--- src/rtl/uart_rx_param.sv ---
// uart_rx_param -- oversampling UART receiver with parity and stop-bit checks.
//
// Converts the asynchronous serial line into parallel words. Each bit is
// sampled three times around mid-bit and decided by 2-of-3 majority. A start
// bit that does not hold low at mid-bit is treated as a glitch and ignored.
// Words are offered on a valid/ready handshake together with parity and
// framing status. A word that completes while the previous one is still
// unaccepted is dropped and reported with overrun_err.
//
// Ports:
//   clk         system clock
//   reset       asynchronous, active-high reset
//   TxD         serial line from the remote transmitter (idles high)
//   rx_data     received word, first bit received in bit 0
//   rx_valid    rx_data / parity_err / frame_err are valid
//   rx_ready    consumer accepts the word
//   parity_err  parity mismatch in the held word (0 when PARITY_MODE = 0)
//   frame_err   a stop bit of the held word was sampled low
//   overrun_err one-cycle pulse: a completed frame was dropped
//   busy        receiver is inside a frame
//   break_det   (UART_RX_BREAK_DETECT_EN only) one-cycle pulse when the line
//               returns high after an all-zero frame
//
// Build option: define UART_RX_BREAK_DETECT_EN to enable break detection.
module uart_rx_param #(
  parameter int CLK_FREQ        = 50_000_000,
  parameter int BAUD_RATE       = 115_200,
  parameter int DATA_WIDTH      = 8,
  parameter int OVERSAMPLE_RATE = 16,
  parameter int PARITY_MODE     = 1,
  parameter int STOP_BITS       = 1
) (
  input  logic                  clk,
  input  logic                  reset,
  input  logic                  TxD,
  output logic [DATA_WIDTH-1:0] rx_data,
  output logic                  rx_valid,
  input  logic                  rx_ready,
  output logic                  parity_err,
  output logic                  frame_err,
  output logic                  overrun_err,
  output logic                  busy
`ifdef UART_RX_BREAK_DETECT_EN
  ,
  output logic                  break_det
`endif
);

  localparam int CPT_RAW = CLK_FREQ / (BAUD_RATE * OVERSAMPLE_RATE);
  localparam int CPT     = (CPT_RAW < 1) ? 1 : CPT_RAW;
  localparam int CW      = (CPT > 1) ? $clog2(CPT) : 1;
  localparam int TW      = $clog2(OVERSAMPLE_RATE);
  localparam int H       = OVERSAMPLE_RATE / 2;
  localparam int BW      = $clog2(DATA_WIDTH + 1);

  typedef enum logic [2:0] {S_IDLE, S_START, S_DATA, S_PARITY, S_STOP} state_e;

  state_e                state_q;
  logic                  sync_q, rxs_q, rxs_prev_q;
  logic [CW-1:0]         cycle_cnt_q;
  logic [TW-1:0]         tick_cnt_q;
  logic [BW-1:0]         bit_cnt_q;
  logic [1:0]            samp_q;
  logic [DATA_WIDTH-1:0] shift_q;
  logic                  pbit_q, ferr_q;
  logic [DATA_WIDTH-1:0] rx_data_q;
  logic                  rx_valid_q, parity_err_q, frame_err_q, overrun_q;
`ifdef UART_RX_BREAK_DETECT_EN
  logic                  zero_q, brk_wait_q, break_q;
  logic                  brk_d;
`endif

  logic tick, wrap, eval_pt, maj, last_stop, load_ok;
  logic par_err_d, frame_err_d;

  always_comb begin
    tick        = (cycle_cnt_q == CW'(CPT - 1));
    wrap        = tick && (tick_cnt_q == TW'(OVERSAMPLE_RATE - 1));
    eval_pt     = tick && (tick_cnt_q == TW'(H + 1));
    // third sample is the live synchronised value at the eval tick
    maj         = (samp_q[0] & samp_q[1]) | (samp_q[0] & rxs_q) | (samp_q[1] & rxs_q);
    last_stop   = (bit_cnt_q == BW'(STOP_BITS - 1));
    load_ok     = !rx_valid_q || rx_ready;
    frame_err_d = ferr_q | ~maj;
    par_err_d   = 1'b0;
    if (PARITY_MODE != 0)
      par_err_d = (^shift_q) ^ pbit_q ^ (PARITY_MODE == 2);
`ifdef UART_RX_BREAK_DETECT_EN
    brk_d       = zero_q & ~maj;
`endif
  end

  always_ff @(posedge clk or posedge reset) begin
    if (reset) begin
      state_q      <= S_IDLE;
      sync_q       <= 1'b1;
      rxs_q        <= 1'b1;
      rxs_prev_q   <= 1'b1;
      cycle_cnt_q  <= '0;
      tick_cnt_q   <= '0;
      bit_cnt_q    <= '0;
      samp_q       <= '1;
      shift_q      <= '0;
      pbit_q       <= 1'b0;
      ferr_q       <= 1'b0;
      rx_data_q    <= '0;
      rx_valid_q   <= 1'b0;
      parity_err_q <= 1'b0;
      frame_err_q  <= 1'b0;
      overrun_q    <= 1'b0;
`ifdef UART_RX_BREAK_DETECT_EN
      zero_q       <= 1'b0;
      brk_wait_q   <= 1'b0;
      break_q      <= 1'b0;
`endif
    end else begin
      sync_q     <= TxD;
      rxs_q      <= sync_q;
      rxs_prev_q <= rxs_q;
      overrun_q  <= 1'b0;
`ifdef UART_RX_BREAK_DETECT_EN
      break_q    <= 1'b0;
`endif
      // a completion later in this block overrides this clear
      if (rx_valid_q && rx_ready) rx_valid_q <= 1'b0;

      if (state_q == S_IDLE) begin
        cycle_cnt_q <= '0;
        tick_cnt_q  <= '0;
      end else if (tick) begin
        cycle_cnt_q <= '0;
        tick_cnt_q  <= wrap ? '0 : tick_cnt_q + 1'b1;
      end else begin
        cycle_cnt_q <= cycle_cnt_q + 1'b1;
      end

      if (tick && (tick_cnt_q == TW'(H - 1))) samp_q[0] <= rxs_q;
      if (tick && (tick_cnt_q == TW'(H)))     samp_q[1] <= rxs_q;

      case (state_q)
        S_IDLE: begin
          if (rxs_prev_q && !rxs_q) begin
            state_q   <= S_START;
            bit_cnt_q <= '0;
            ferr_q    <= 1'b0;
`ifdef UART_RX_BREAK_DETECT_EN
            zero_q    <= 1'b1;
`endif
          end
        end
        S_START: begin
          if (eval_pt && maj) state_q <= S_IDLE;
          else if (wrap)      state_q <= S_DATA;
        end
        S_DATA: begin
          if (eval_pt) begin
            shift_q <= {maj, shift_q[DATA_WIDTH-1:1]};
`ifdef UART_RX_BREAK_DETECT_EN
            zero_q  <= zero_q & ~maj;
`endif
          end
          if (wrap) begin
            if (bit_cnt_q == BW'(DATA_WIDTH - 1)) begin
              bit_cnt_q <= '0;
              state_q   <= (PARITY_MODE != 0) ? S_PARITY : S_STOP;
            end else begin
              bit_cnt_q <= bit_cnt_q + 1'b1;
            end
          end
        end
        S_PARITY: begin
          if (eval_pt) begin
            pbit_q <= maj;
`ifdef UART_RX_BREAK_DETECT_EN
            zero_q <= zero_q & ~maj;
`endif
          end
          if (wrap) state_q <= S_STOP;
        end
        S_STOP: begin
`ifdef UART_RX_BREAK_DETECT_EN
          if (brk_wait_q) begin
            if (rxs_q) begin
              brk_wait_q <= 1'b0;
              break_q    <= 1'b1;
              state_q    <= S_IDLE;
            end
          end else
`endif
          if (eval_pt) begin
            if (!last_stop) begin
              ferr_q    <= frame_err_d;
              bit_cnt_q <= bit_cnt_q + 1'b1;
`ifdef UART_RX_BREAK_DETECT_EN
              zero_q    <= zero_q & ~maj;
`endif
            end
`ifdef UART_RX_BREAK_DETECT_EN
            else if (brk_d) begin
              brk_wait_q <= 1'b1;
            end
`endif
            else begin
              // leave half a bit early so a back-to-back start edge is seen
              state_q <= S_IDLE;
              if (load_ok) begin
                rx_data_q    <= shift_q;
                parity_err_q <= par_err_d;
                frame_err_q  <= frame_err_d;
                rx_valid_q   <= 1'b1;
              end else begin
                overrun_q    <= 1'b1;
              end
            end
          end
        end
        default: state_q <= S_IDLE;
      endcase
    end
  end

  assign rx_data     = rx_data_q;
  assign rx_valid    = rx_valid_q;
  assign parity_err  = parity_err_q;
  assign frame_err   = frame_err_q;
  assign overrun_err = overrun_q;
  assign busy        = (state_q != S_IDLE);
`ifdef UART_RX_BREAK_DETECT_EN
  assign break_det   = break_q;
`endif

endmodule

--- config.mk ---
export PLATFORM = asap7
export DESIGN_NAME = uart_rx_param
export DESIGN_NICKNAME = d
export VERILOG_FILES = /design/src/rtl/uart_rx_param.sv
export SDC_FILE = /design/constraint.sdc
export NUM_CORES = 1
export LEC_CHECK = 0
export ABC_CLOCK_PERIOD_IN_PS = 610
export BUFFER_PORTS_ARGS = -buffer_cell BUFx3_ASAP7_75t_R
export CORE_AREA = 1.5 1.5 14.6 12.2
export CORNER = WC
export CTS_BUF_LIST = BUFx2_ASAP7_75t_R BUFx4_ASAP7_75t_R BUFx8_ASAP7_75t_R
export DETAILED_ROUTE_END_ITERATION = 7
export DIE_AREA = 0 0 16.1 13.7
export PLACE_DENSITY = 0.44
export SYNTH_ARGS = -nofsm -noshare
export SYNTH_HDL_FRONTEND = slang
export SYNTH_SLANG_ARGS = --single-unit
export TNS_END_PERCENT = 100
--- constraint.sdc ---
# times in ps, capacitances in fF
create_clock -name clk -period 610 [get_ports clk]
set_input_delay 91.5 -clock clk [delete_from_list [all_inputs] [get_ports clk]]
set_output_delay 91.5 -clock clk [all_outputs]
set_load 2 [all_outputs]
==> results by group, run 1 <==
Status
  • Status: finished, final reports clean

Worst setup path
  • Critical path cell sequence: OR2x2, OR5x1, OR2x6, OR3x1, AND2x2, AOI21x1
  • Req. time, crit path: 664 ps
  • RR Endpoint: rx_data[0]$_DFFE_PP0P_
  • WP buf/inv: 0
  • Critical path's slowest cell: DFFASRHQNx1
  • Critical path capture point type: flop
  • Crit path max fanout: 10
  • Critical R2R Launch: cycle_cnt_q[1]$_DFF_PP0_
  • Reg2Reg Setup Slack: about 85 ps
  • Kind of critical path: flop to flop
  • Crit path largest cell delay: ~120 ps
  • CP startpoint kind: flop
  • Critical path data arrival time: between 500 and 600 ps
  • Cell depth of the worst setup path: 6
  • CP top delay family: simple AND/OR/NAND/NOR gates
  • Worst r2r path cells: 6

Floorplan
  • DIE HEIGHT: ~14 um
  • Die Wd: between 15 and 20 um
  • Io pins: 17
  • Core region area: about 140 sq um
  • # rows: 39
  • Initial Util: approximately 25%
  • Die area: 221 sq um

Global route
  • First-pass GRT wire length: 906 um
  • Vias in the first global route: about 1,900
  • Largest net degree at the start of global routing: 31
  • GRT Resource Usage Total: approximately 3%
  • GR Overflow Total: 0

Hold path
  • Worst min-delay path class: input pin to flop
  • Worst Hold Path EP: sync_q$_DFF_PP1_
  • Worst hold stages: 2
  • Worst hold start: TxD

Drt
  • Antenna Nets Post-Route: 0
  • M4 Wirelength: 32 um
  • Vias per inst: roughly 5.6
  • Drc violations: 0
  • DR WL M3: about 240 um
  • Routed WL: roughly 540 um
  • Initial DRC count: 31
  • M2 Routed Length: around 260 um
  • Pre-antenna DRT Iters: 4
  • DR vias: about 2,100
  • Routed WL per cell: about 1.5 um

Timing
  • Worst slew pin tran: 215 ps
  • Tmin final: roughly 530 ps
  • Final setup vio count: 0
  • F_max: approximately 1900 MHz
  • RSZ-0062 raised after global routing: no
  • Setup tns final: 0 ps
  • Worst rel slew slack: roughly a third
  • Final Max Tran Viols: 0
  • Crit share post-route: 86.1%
  • Clk_skew: slightly below 6 ps
  • Fin. Hold Viols: 0
  • Worst hold slack: 30.1 ps

Finish
  • Number of inserted diodes: 0
  • Area grow syn2layout: 16.5%
  • # nets final: 292
  • # fillers: 651
  • Share of cells above drive strength 1: between 20% and 30%

Clock tree
  • Post-cts resize count: 0
  • Total clock buffers created by CTS: 5
  • CTS Sinks: between 40 and 50
  • Clock Latency Late Sink: a little over 80 ps
  • Setup Fix Bufs, Post-CTS: 0
  • Clk buf depth: 2
  • Worst-path clk slew: roughly 36 ps
  • Clock root buffer: BUFx4
  • H-tree levels: 2
  • CTS tree: done

Power
  • Pwr dens: ~4400 nW/um^2
  • Leakage: around 420 nW
  • VDD IR max: between 0.8 and 0.9 mV

Synth
  • Synth Register Bits: between 40 and 50
  • Syn Area/Cell: about 0.15 sq um
  • Primary FF master, synth: DFFASRHQNx1
  • Area of the mapped netlist: approximately 34 sq um
  • Mapped Cells: 230
  • Post-synthesis sequential area ratio: 48.3%
  • Yosys cell types: 32
  • Ys async rst share: 100%
  • Yosys warning count: 1

Placement
  • PortBufs: 16
  • Routability cong.: 0.531
  • Post-DP HPWL: a little over 400 um

Run
  • Maximum capacitance violations: 0
==> repair_timing <==
item	in CTS	in global routing
hold endpoints to repair	0	1
hold buffers	0	1
setup endpoints to repair	0	0
==> routing by layer <==
layer  GRT usage, %  part of all wire, %  up-vias
M7                0                    0        -
M6                0                    0        0
M5            0.746                  2.0        0
M4             1.39                  5.9       15
M3             5.52                   44       58
M2             7.45                   48     1171
M1                -                    -      814
==> worst max path at each step <==
| stage | from | end |
|---|---|---|
| after floorplan | cycle_cnt_q[1]$_DFF_PP0_ | shift_q[7]$_DFFE_PP0P_ |
| after global placement | cycle_cnt_q[1]$_DFF_PP0_ | rx_data[7]$_DFFE_PP0P_ |
| after detailed placement | cycle_cnt_q[1]$_DFF_PP0_ | rx_data[7]$_DFFE_PP0P_ |
| after CTS | cycle_cnt_q[1]$_DFF_PP0_ | rx_data[7]$_DFFE_PP0P_ |
| after global routing | cycle_cnt_q[1]$_DFF_PP0_ | rx_data[0]$_DFFE_PP0P_ |
| final | cycle_cnt_q[1]$_DFF_PP0_ | rx_data[0]$_DFFE_PP0P_ |
==> state kept, by name, indices dropped and copies added, names as in the netlist <==
name and cells:
bit_cnt_q 4, cycle_cnt_q 5, ferr_q 1, frame_err 1, overrun_err 1, parity_err 1
pbit_q 1, rx_data 8, rx_valid 1, rxs_prev_q 1, rxs_q 1, samp_q 2
shift_q 8, state_q 3, sync_q 1, tick_cnt_q 4
==> synthesized netlist by cell type, types with 3 or more instances <==
cell type    count  area share [%]
AND4x1           3            0.91
OR3x1            7             1.8
OA21x2           9             2.7
OR2x2            6             1.6
NAND2x1         16             4.1
AND3x1          10             2.6
DFFASRHQNx1     43              48
XNOR2x2          7             3.3
OR4x1            3            0.91
BUFx2            6             1.3
NOR2x1          11             2.8
INVx1           30             3.9
AND2x2          25             6.5
XOR2x2           5             2.4
AO21x1           8             2.1
AOI21x1         21             7.3
==> layout by cell type, fill, tap and decap left out, types with 9 or more instances in the layout <==
cell	Yosys	final
AND3x1	10	10
NAND2x1	16	16
NOR2x1	11	11
AOI21x1	21	21
BUFx3	2	16
OA21x2	9	9
INVx1	30	29
AND2x2	25	25
TIEHIx1	1	43
DFFASRHQNx1	43	43
==> layout make-up <==
type	count	area (sq um)	area share [%]
Clock inverter	2	0.146	0.371
Inverter	30	1.33	3.37
Timing Repair Buffer	19	1.62	4.11
Clock buffer	6	0.583	1.48
Tap cell	78	2.27	5.78
Sequential cell	43	16.3	41.4
Multi-Input combinational cell	146	15.2	38.7
Tie cell	43	1.88	4.78
==> power breakdown <==
group	leakage, nW	internal (mW)	switching, mW
Combinational	315	0.0330	0.0333
Clock	11.3	0.0139	0.0213
Sequential	95.5	0.0585	0.0141
==> per-stage QoR <==
step,utilization [%],setup slack [ps],power [mW],cell area (sq um),cells
2_1_floorplan,-,119,0.135,35.6,272
3_3_place_gp,28.0,94.0,0.142,38.5,358
3_5_place_dp,28.0,85.6,0.141,38.5,358
4_1_cts,28.5,83.2,0.177,39.3,366
5_1_grt,28.6,69.5,0.184,39.4,367
6_report,28.6,85.0,0.175,39.4,367
==> cells by family (layout without fill, tap and decap cells) <==
kind of cell / after synthesis / count (layout) / synth area share (%)
AOI/OAI and AO/OA: 43 / 43 / 14.2
xor gates and xnor gates: 12 / 12 / 5.70
adders and majority gates: 1 / 1 / 0.388
buffers and inverters: 40 / 57 / 6.56
DFF: 43 / 43 / 48.3
other: 1 / 43 / 0.129
and+or+nand+nor: 90 / 90 / 24.8
No activity file was read; power rests on OpenSTA's default activity.
==> run 2: changes to the inputs <==
CORE_AREA = 1 1 14.1 11.7   (was 1.5 1.5 14.6 12.2)
DIE_AREA = 0 0 15.1 12.7   (was 0 0 16.1 13.7)
SLEW_MARGIN = 5   (was default)
==> results by group, run 2 (synthesis results as in run 1) <==
Status
  • Status: finished, final reports clean

Run
  • Maximum capacitance violations: 0

Power
  • VDD IR max: about 1.2 mV
  • Pwr Total: approximately 0.18 mW
  • Pint: around 0.11 mW
  • Leakage: 424 nW
  • Reg power frac: 40.7%
  • Pwr dens: roughly 4500 nW/um^2
  • Sw frac: approximately two fifths
  • Clock share of power: 21.5%
  • Sw Pwr: 0.0730 mW
  • Combinational power share: between 30% and 40%

Worst setup path
  • Worst r2r path cells: 6
  • Crit path max fanout: 8
  • Req. time, crit path: roughly 670 ps
  • Kind of critical path: flop to flop
  • CP startpoint kind: flop
  • Critical path capture point type: flop
  • Setup crit start: cycle_cnt_q[1]$_DFF_PP0_
  • Critical path data arrival time: 585 ps
  • Critical R2R Launch: cycle_cnt_q[1]$_DFF_PP0_

Finish
  • Final core occ: between 20% and 30%
  • Post-route cell area: slightly below 40 sq um
  • # nets final: about 290
  • Commonest cells after routing, fill and taps aside: 43 x DFFASRHQNx1, 43 x TIEHIx1, 29 x INVx1
  • Number of inserted diodes: 0
  • Non-filler cells, final: between 300 and 400
  • Area grow syn2layout: 16.7%
  • Share of cells above drive strength 1: between 20% and 30%

Floorplan
  • Core region area: roughly 140 sq um
  • DIE HEIGHT: 12.7 um
  • Die Wd: between 15 and 20 um
  • Die area: 192 sq um
  • # rows: 39
  • Io pins: 17
  • Initial Util: 24.5%

Drt
  • M2 Routed Length: roughly 260 um
  • Vias per inst: between 5 and 6
  • Routed WL: roughly 550 um
  • DR WL M3: 243 um
  • Pre-antenna DRT Iters: 3
  • Routed WL per cell: 1.49 um
  • Antenna Nets Post-Route: 0
  • Initial DRC count: 36
  • Drc violations: 0
  • DR vias: roughly 2,100
  • M4 Wirelength: about 32 um

Clock tree
  • Clock Latency Late Sink: 85 ps
  • Clock root buffer: BUFx4
  • Worst-path clk slew: approximately 42 ps
  • CTS Sinks: 43
  • CTS tree: done
  • Total clock buffers created by CTS: 5
  • Clk buf depth: 2
  • H-tree levels: 2
  • Post-cts resize count: 0

Timing
  • RSZ-0062 raised after global routing: no
  • Worst rel slew slack: 49.9%
  • Fin. Hold Viols: 0
  • Tmin final: 528 ps
  • Final worst slack: 82.1 ps
  • F_max: between 1500 and 2000 MHz
  • Worst slew pin tran: 160 ps
  • Clk_skew: ~6.3 ps
  • Final Max Tran Viols: 0
  • Final setup vio count: 0
  • Crit share post-route: 86.5%
  • Worst hold slack: about 25 ps
  • Setup tns final: 0 ps

Global route
  • GRT Resource Usage Total: between 3 and 4%
  • First-pass GRT wire length: 910 um
  • Largest net degree at the start of global routing: 25
  • GR Overflow Total: 0
  • Vias in the first global route: 1,893

Placement
  • Placed instance count: about 360
  • Post-DP HPWL: around 410 um
  • PortBufs: 16
  • Placement Cell Area: 38.5 sq um
  • Pre-CTS WS: between 80 and 90 ps
  • Routability cong.: ~0.55

Hold path
  • Worst min-delay path class: input pin to flop
  • Worst hold stages: 2
  • Worst hold start: TxD
run 2: changes by cell type in the layout (fill, tap and decap cells not counted):
cell | previous run | this run
INVx4 | 0 | 1
INVx3 | 2 | 0
INVx5 | 0 | 2
BUFx2 | 4 | 3
run 2: final cells by class:
cell class / instances / area, sq um
fillers: 651 / 98.2
multi-input cells: 146 / 15.2
inverters: 30 / 1.33
well taps: 78 / 2.27
tie cells: 43 / 1.88
clock inverters: 3 / 0.292
clock buffers: 5 / 0.510
repair buffers: 19 / 1.62
flip-flops and latches: 43 / 16.3
run 2: worst max-delay path, stage by stage, from the launching register on:
cell and delay (ps):
DFFASRHQNx1 126, OR2x2 50, OR5x1 110, OA21x2 64
NOR3x1 50, AND5x1 71, AO21x2 27
run 2: path summary, 6_finish.rpt:
check	endpoint	slack, ps
min in group asynchronous	tick_cnt_q[0]$_DFFE_PP0P_	26
min	sync_q$_DFF_PP1_	25
max in group asynchronous	rx_data[6]$_DFFE_PP0P_	421
max	bit_cnt_q[3]$_DFFE_PP0P_	82
max reg2reg	bit_cnt_q[3]$_DFFE_PP0P_	82
min reg2reg	rxs_q$_DFF_PP1_	69
run 2: power groups by stage:
stage / registers [mW] / logic [mW] / clock network (mW)
after floorplan: 0.0670 / 0.0676 / 0
after global placement: 0.0745 / 0.0675 / 0
after detailed placement: 0.0745 / 0.0675 / 0
after CTS: 0.0729 / 0.0679 / 0.0398
after global routing: 0.0740 / 0.0717 / 0.0418
final: 0.0728 / 0.0677 / 0.0384
run 2: what timing repair did:
action / in CTS / in global routing
setup buffers: 0 / 0
endpoints found under the hold margin: 1 / 0
hold buffers: 1 / 0
run 2: metal layers:
metal / GRT usage, % / share of wire (%) / up-vias
M1: - / - / 814
M2: 9.27 / 48 / 1187
M3: 6.27 / 44 / 54
M4: 1.64 / 5.9 / 13
M5: 1.01 / 2.0 / 0
M6: 0 / 0 / 0
M7: 0 / 0 / -
==> run 3: changes to the inputs <==
ABC_CLOCK_PERIOD_IN_PS = 462   (was 610)
PLACE_DENSITY = 0.45   (was 0.44)
clock period = 462 ps   (was 610 ps; I/O delays follow)
==> results by group, run 3 (synthesis results as in run 1) <==
Global route
  • GR Overflow Total: 0
  • First-pass GRT wire length: roughly 950 um
  • Largest net degree at the start of global routing: 31
  • GRT Resource Usage Total: 3.78%
  • Vias in the first global route: 2,026

Placement
  • PortBufs: 16
  • Placed instance count: around 380
  • Post-DP HPWL: ~410 um
  • Pre-CTS WS: between 10 and 15 ps
  • Routability cong.: between 0.5 and 0.6

Worst setup path
  • Crit path max fanout: 10
  • Critical path capture point type: flop
  • Crit path largest cell delay: 96 ps
  • Critical path's slowest cell: DFFASRHQNx1
  • CP startpoint kind: flop
  • WP buf/inv: 1
  • Critical path cell sequence: OR2x2, OR5x1, OR2x6, OR3x1, BUFx6f, AND2x2, AOI21x1
  • Critical path data arrival time: 501 ps
  • Kind of critical path: flop to flop
  • Req. time, crit path: approximately 520 ps
  • CP top delay family: simple AND/OR/NAND/NOR gates

Power
  • Leakage: ~470 nW
  • VDD IR max: roughly 1.3 mV
  • Pwr dens: 5970 nW/um^2
  • Pwr Total: between 0.2 and 0.25 mW

Drt
  • Routed WL per cell: about 1.4 um
  • Initial DRC count: roughly 70
  • Antenna Nets Post-Route: 0
  • Drc violations: 0
  • Vias per inst: around 5.5
  • DR vias: between 2,000 and 2,500
  • Routed WL: approximately 550 um
  • Pre-antenna DRT Iters: 3

Timing
  • Final setup vio count: 0
  • RSZ-0062 raised after global routing: no
  • Final worst slack: between 10 and 15 ps
  • Clk_skew: roughly 5.8 ps
  • Worst slew pin tran: between 200 and 250 ps
  • Fin. Hold Viols: 0
  • Tmin final: 448 ps
  • Final Max Tran Viols: 0
  • Worst rel slew slack: 34.2%
  • F_max: 2230 MHz
  • Crit share post-route: a little over nine tenths

Finish
  • Commonest cells after routing, fill and taps aside: 43 x DFFASRHQNx1, 43 x TIEHIx1, 29 x INVx1
  • Area grow syn2layout: 22.8%
  • Number of inserted diodes: 0
  • Non-filler cells, final: between 300 and 400
  • Share of cells above drive strength 1: between 30% and 40%
  • # fillers: roughly 650
  • # nets final: a little over 300

Clock tree
  • H-tree levels: 2
  • Worst-path clk slew: about 36 ps
  • Total clock buffers created by CTS: 5
  • Clock Latency Late Sink: a little over 80 ps
  • Clk buf depth: 2
  • Clock root buffer: BUFx4
  • CTS tree: done
  • CTS Sinks: 43

Hold path
  • Worst min-delay path class: input pin to flop

Run
  • Maximum capacitance violations: 0

Floorplan
  • Die area: 192 sq um
  • Initial Util: 24.5%
  • Die Wd: between 15 and 20 um
  • # rows: 39
  • Io pins: 17
  • DIE HEIGHT: 12.7 um
  • Core region area: 138 sq um

Status
  • Status: finished, final reports clean
-- run 3: changes by cell type in the layout (fill, tap and decap cells not counted), sizes merged --
cell  delta
BUF     +20
INV      -1
-- run 3: final cells by class --
class	instances	area, sq um	share of cell area (%)
Timing Repair Buffer	38	3.28	7.91
Inverter	30	1.33	3.20
Tie cell	43	1.88	4.53
Clock buffer	6	0.583	1.41
Clock inverter	2	0.146	0.351
Sequential cell	43	16.3	39.3
Multi-Input combinational cell	146	15.7	37.8
Tap cell	78	2.27	5.48
-- run 3: worst paths after layout --
check / end / slack, ps / from / cells after the start
min in group asynchronous: shift_q[1]$_DFFE_PP0P_ / 30 / reset / 2
min reg2reg: rxs_q$_DFF_PP1_ / 68 / sync_q$_DFF_PP1_ / 1
max reg2reg: rx_data[0]$_DFFE_PP0P_ / 14 / cycle_cnt_q[1]$_DFF_PP0_ / 7
max: rx_data[0]$_DFFE_PP0P_ / 14 / cycle_cnt_q[1]$_DFF_PP0_ / 7
max in group asynchronous: bit_cnt_q[1]$_DFFE_PP0P_ / 296 / reset / 3
min: sync_q$_DFF_PP1_ / 7 / TxD / 2
-- run 3: routing by layer --
layer | share of wire [%] | vias up | track usage (%) | routed length, um
M1 | - | 851 | - | -
M2 | 46 | 1194 | 9.23 | 252
M3 | 47 | 56 | 7.01 | 254
M4 | 5.3 | 14 | 1.58 | 29
M5 | 1.7 | 0 | 0.707 | 9
M6 | 0 | 0 | 0 | 0
M7 | 0 | - | 0 | 0
-- run 3: what timing repair did --
| item | CTS | global route |
|---|---|---|
| hold buffers | 1 | 0 |
| hold endpoints to repair | 1 | 0 |
| gates resized for setup | 0 | 1 |
| endpoints found under the setup margin | 0 | 2 |
| setup buffers | 0 | 2 |
-- run 3: through the flow --
stage	util, %	hold WS, ps	setup TNS, ps	cell area [sq um]
floorplan	-	50.4	-122	36.3
global placement	29.4	69.2	0	40.5
detailed placement	29.4	69.8	0	40.5
CTS	30.0	4.34	0	41.3
global route	30.2	2.18	0	41.5
finish	30.2	7.29	0	41.5
-- run 3: report_power, final --
group / leakage, nW / internal, mW / switching [mW]
Combinational: 367 / 0.0551 / 0.0590
Clock: 11.3 / 0.0183 / 0.0287
Sequential: 95.5 / 0.0772 / 0.00888
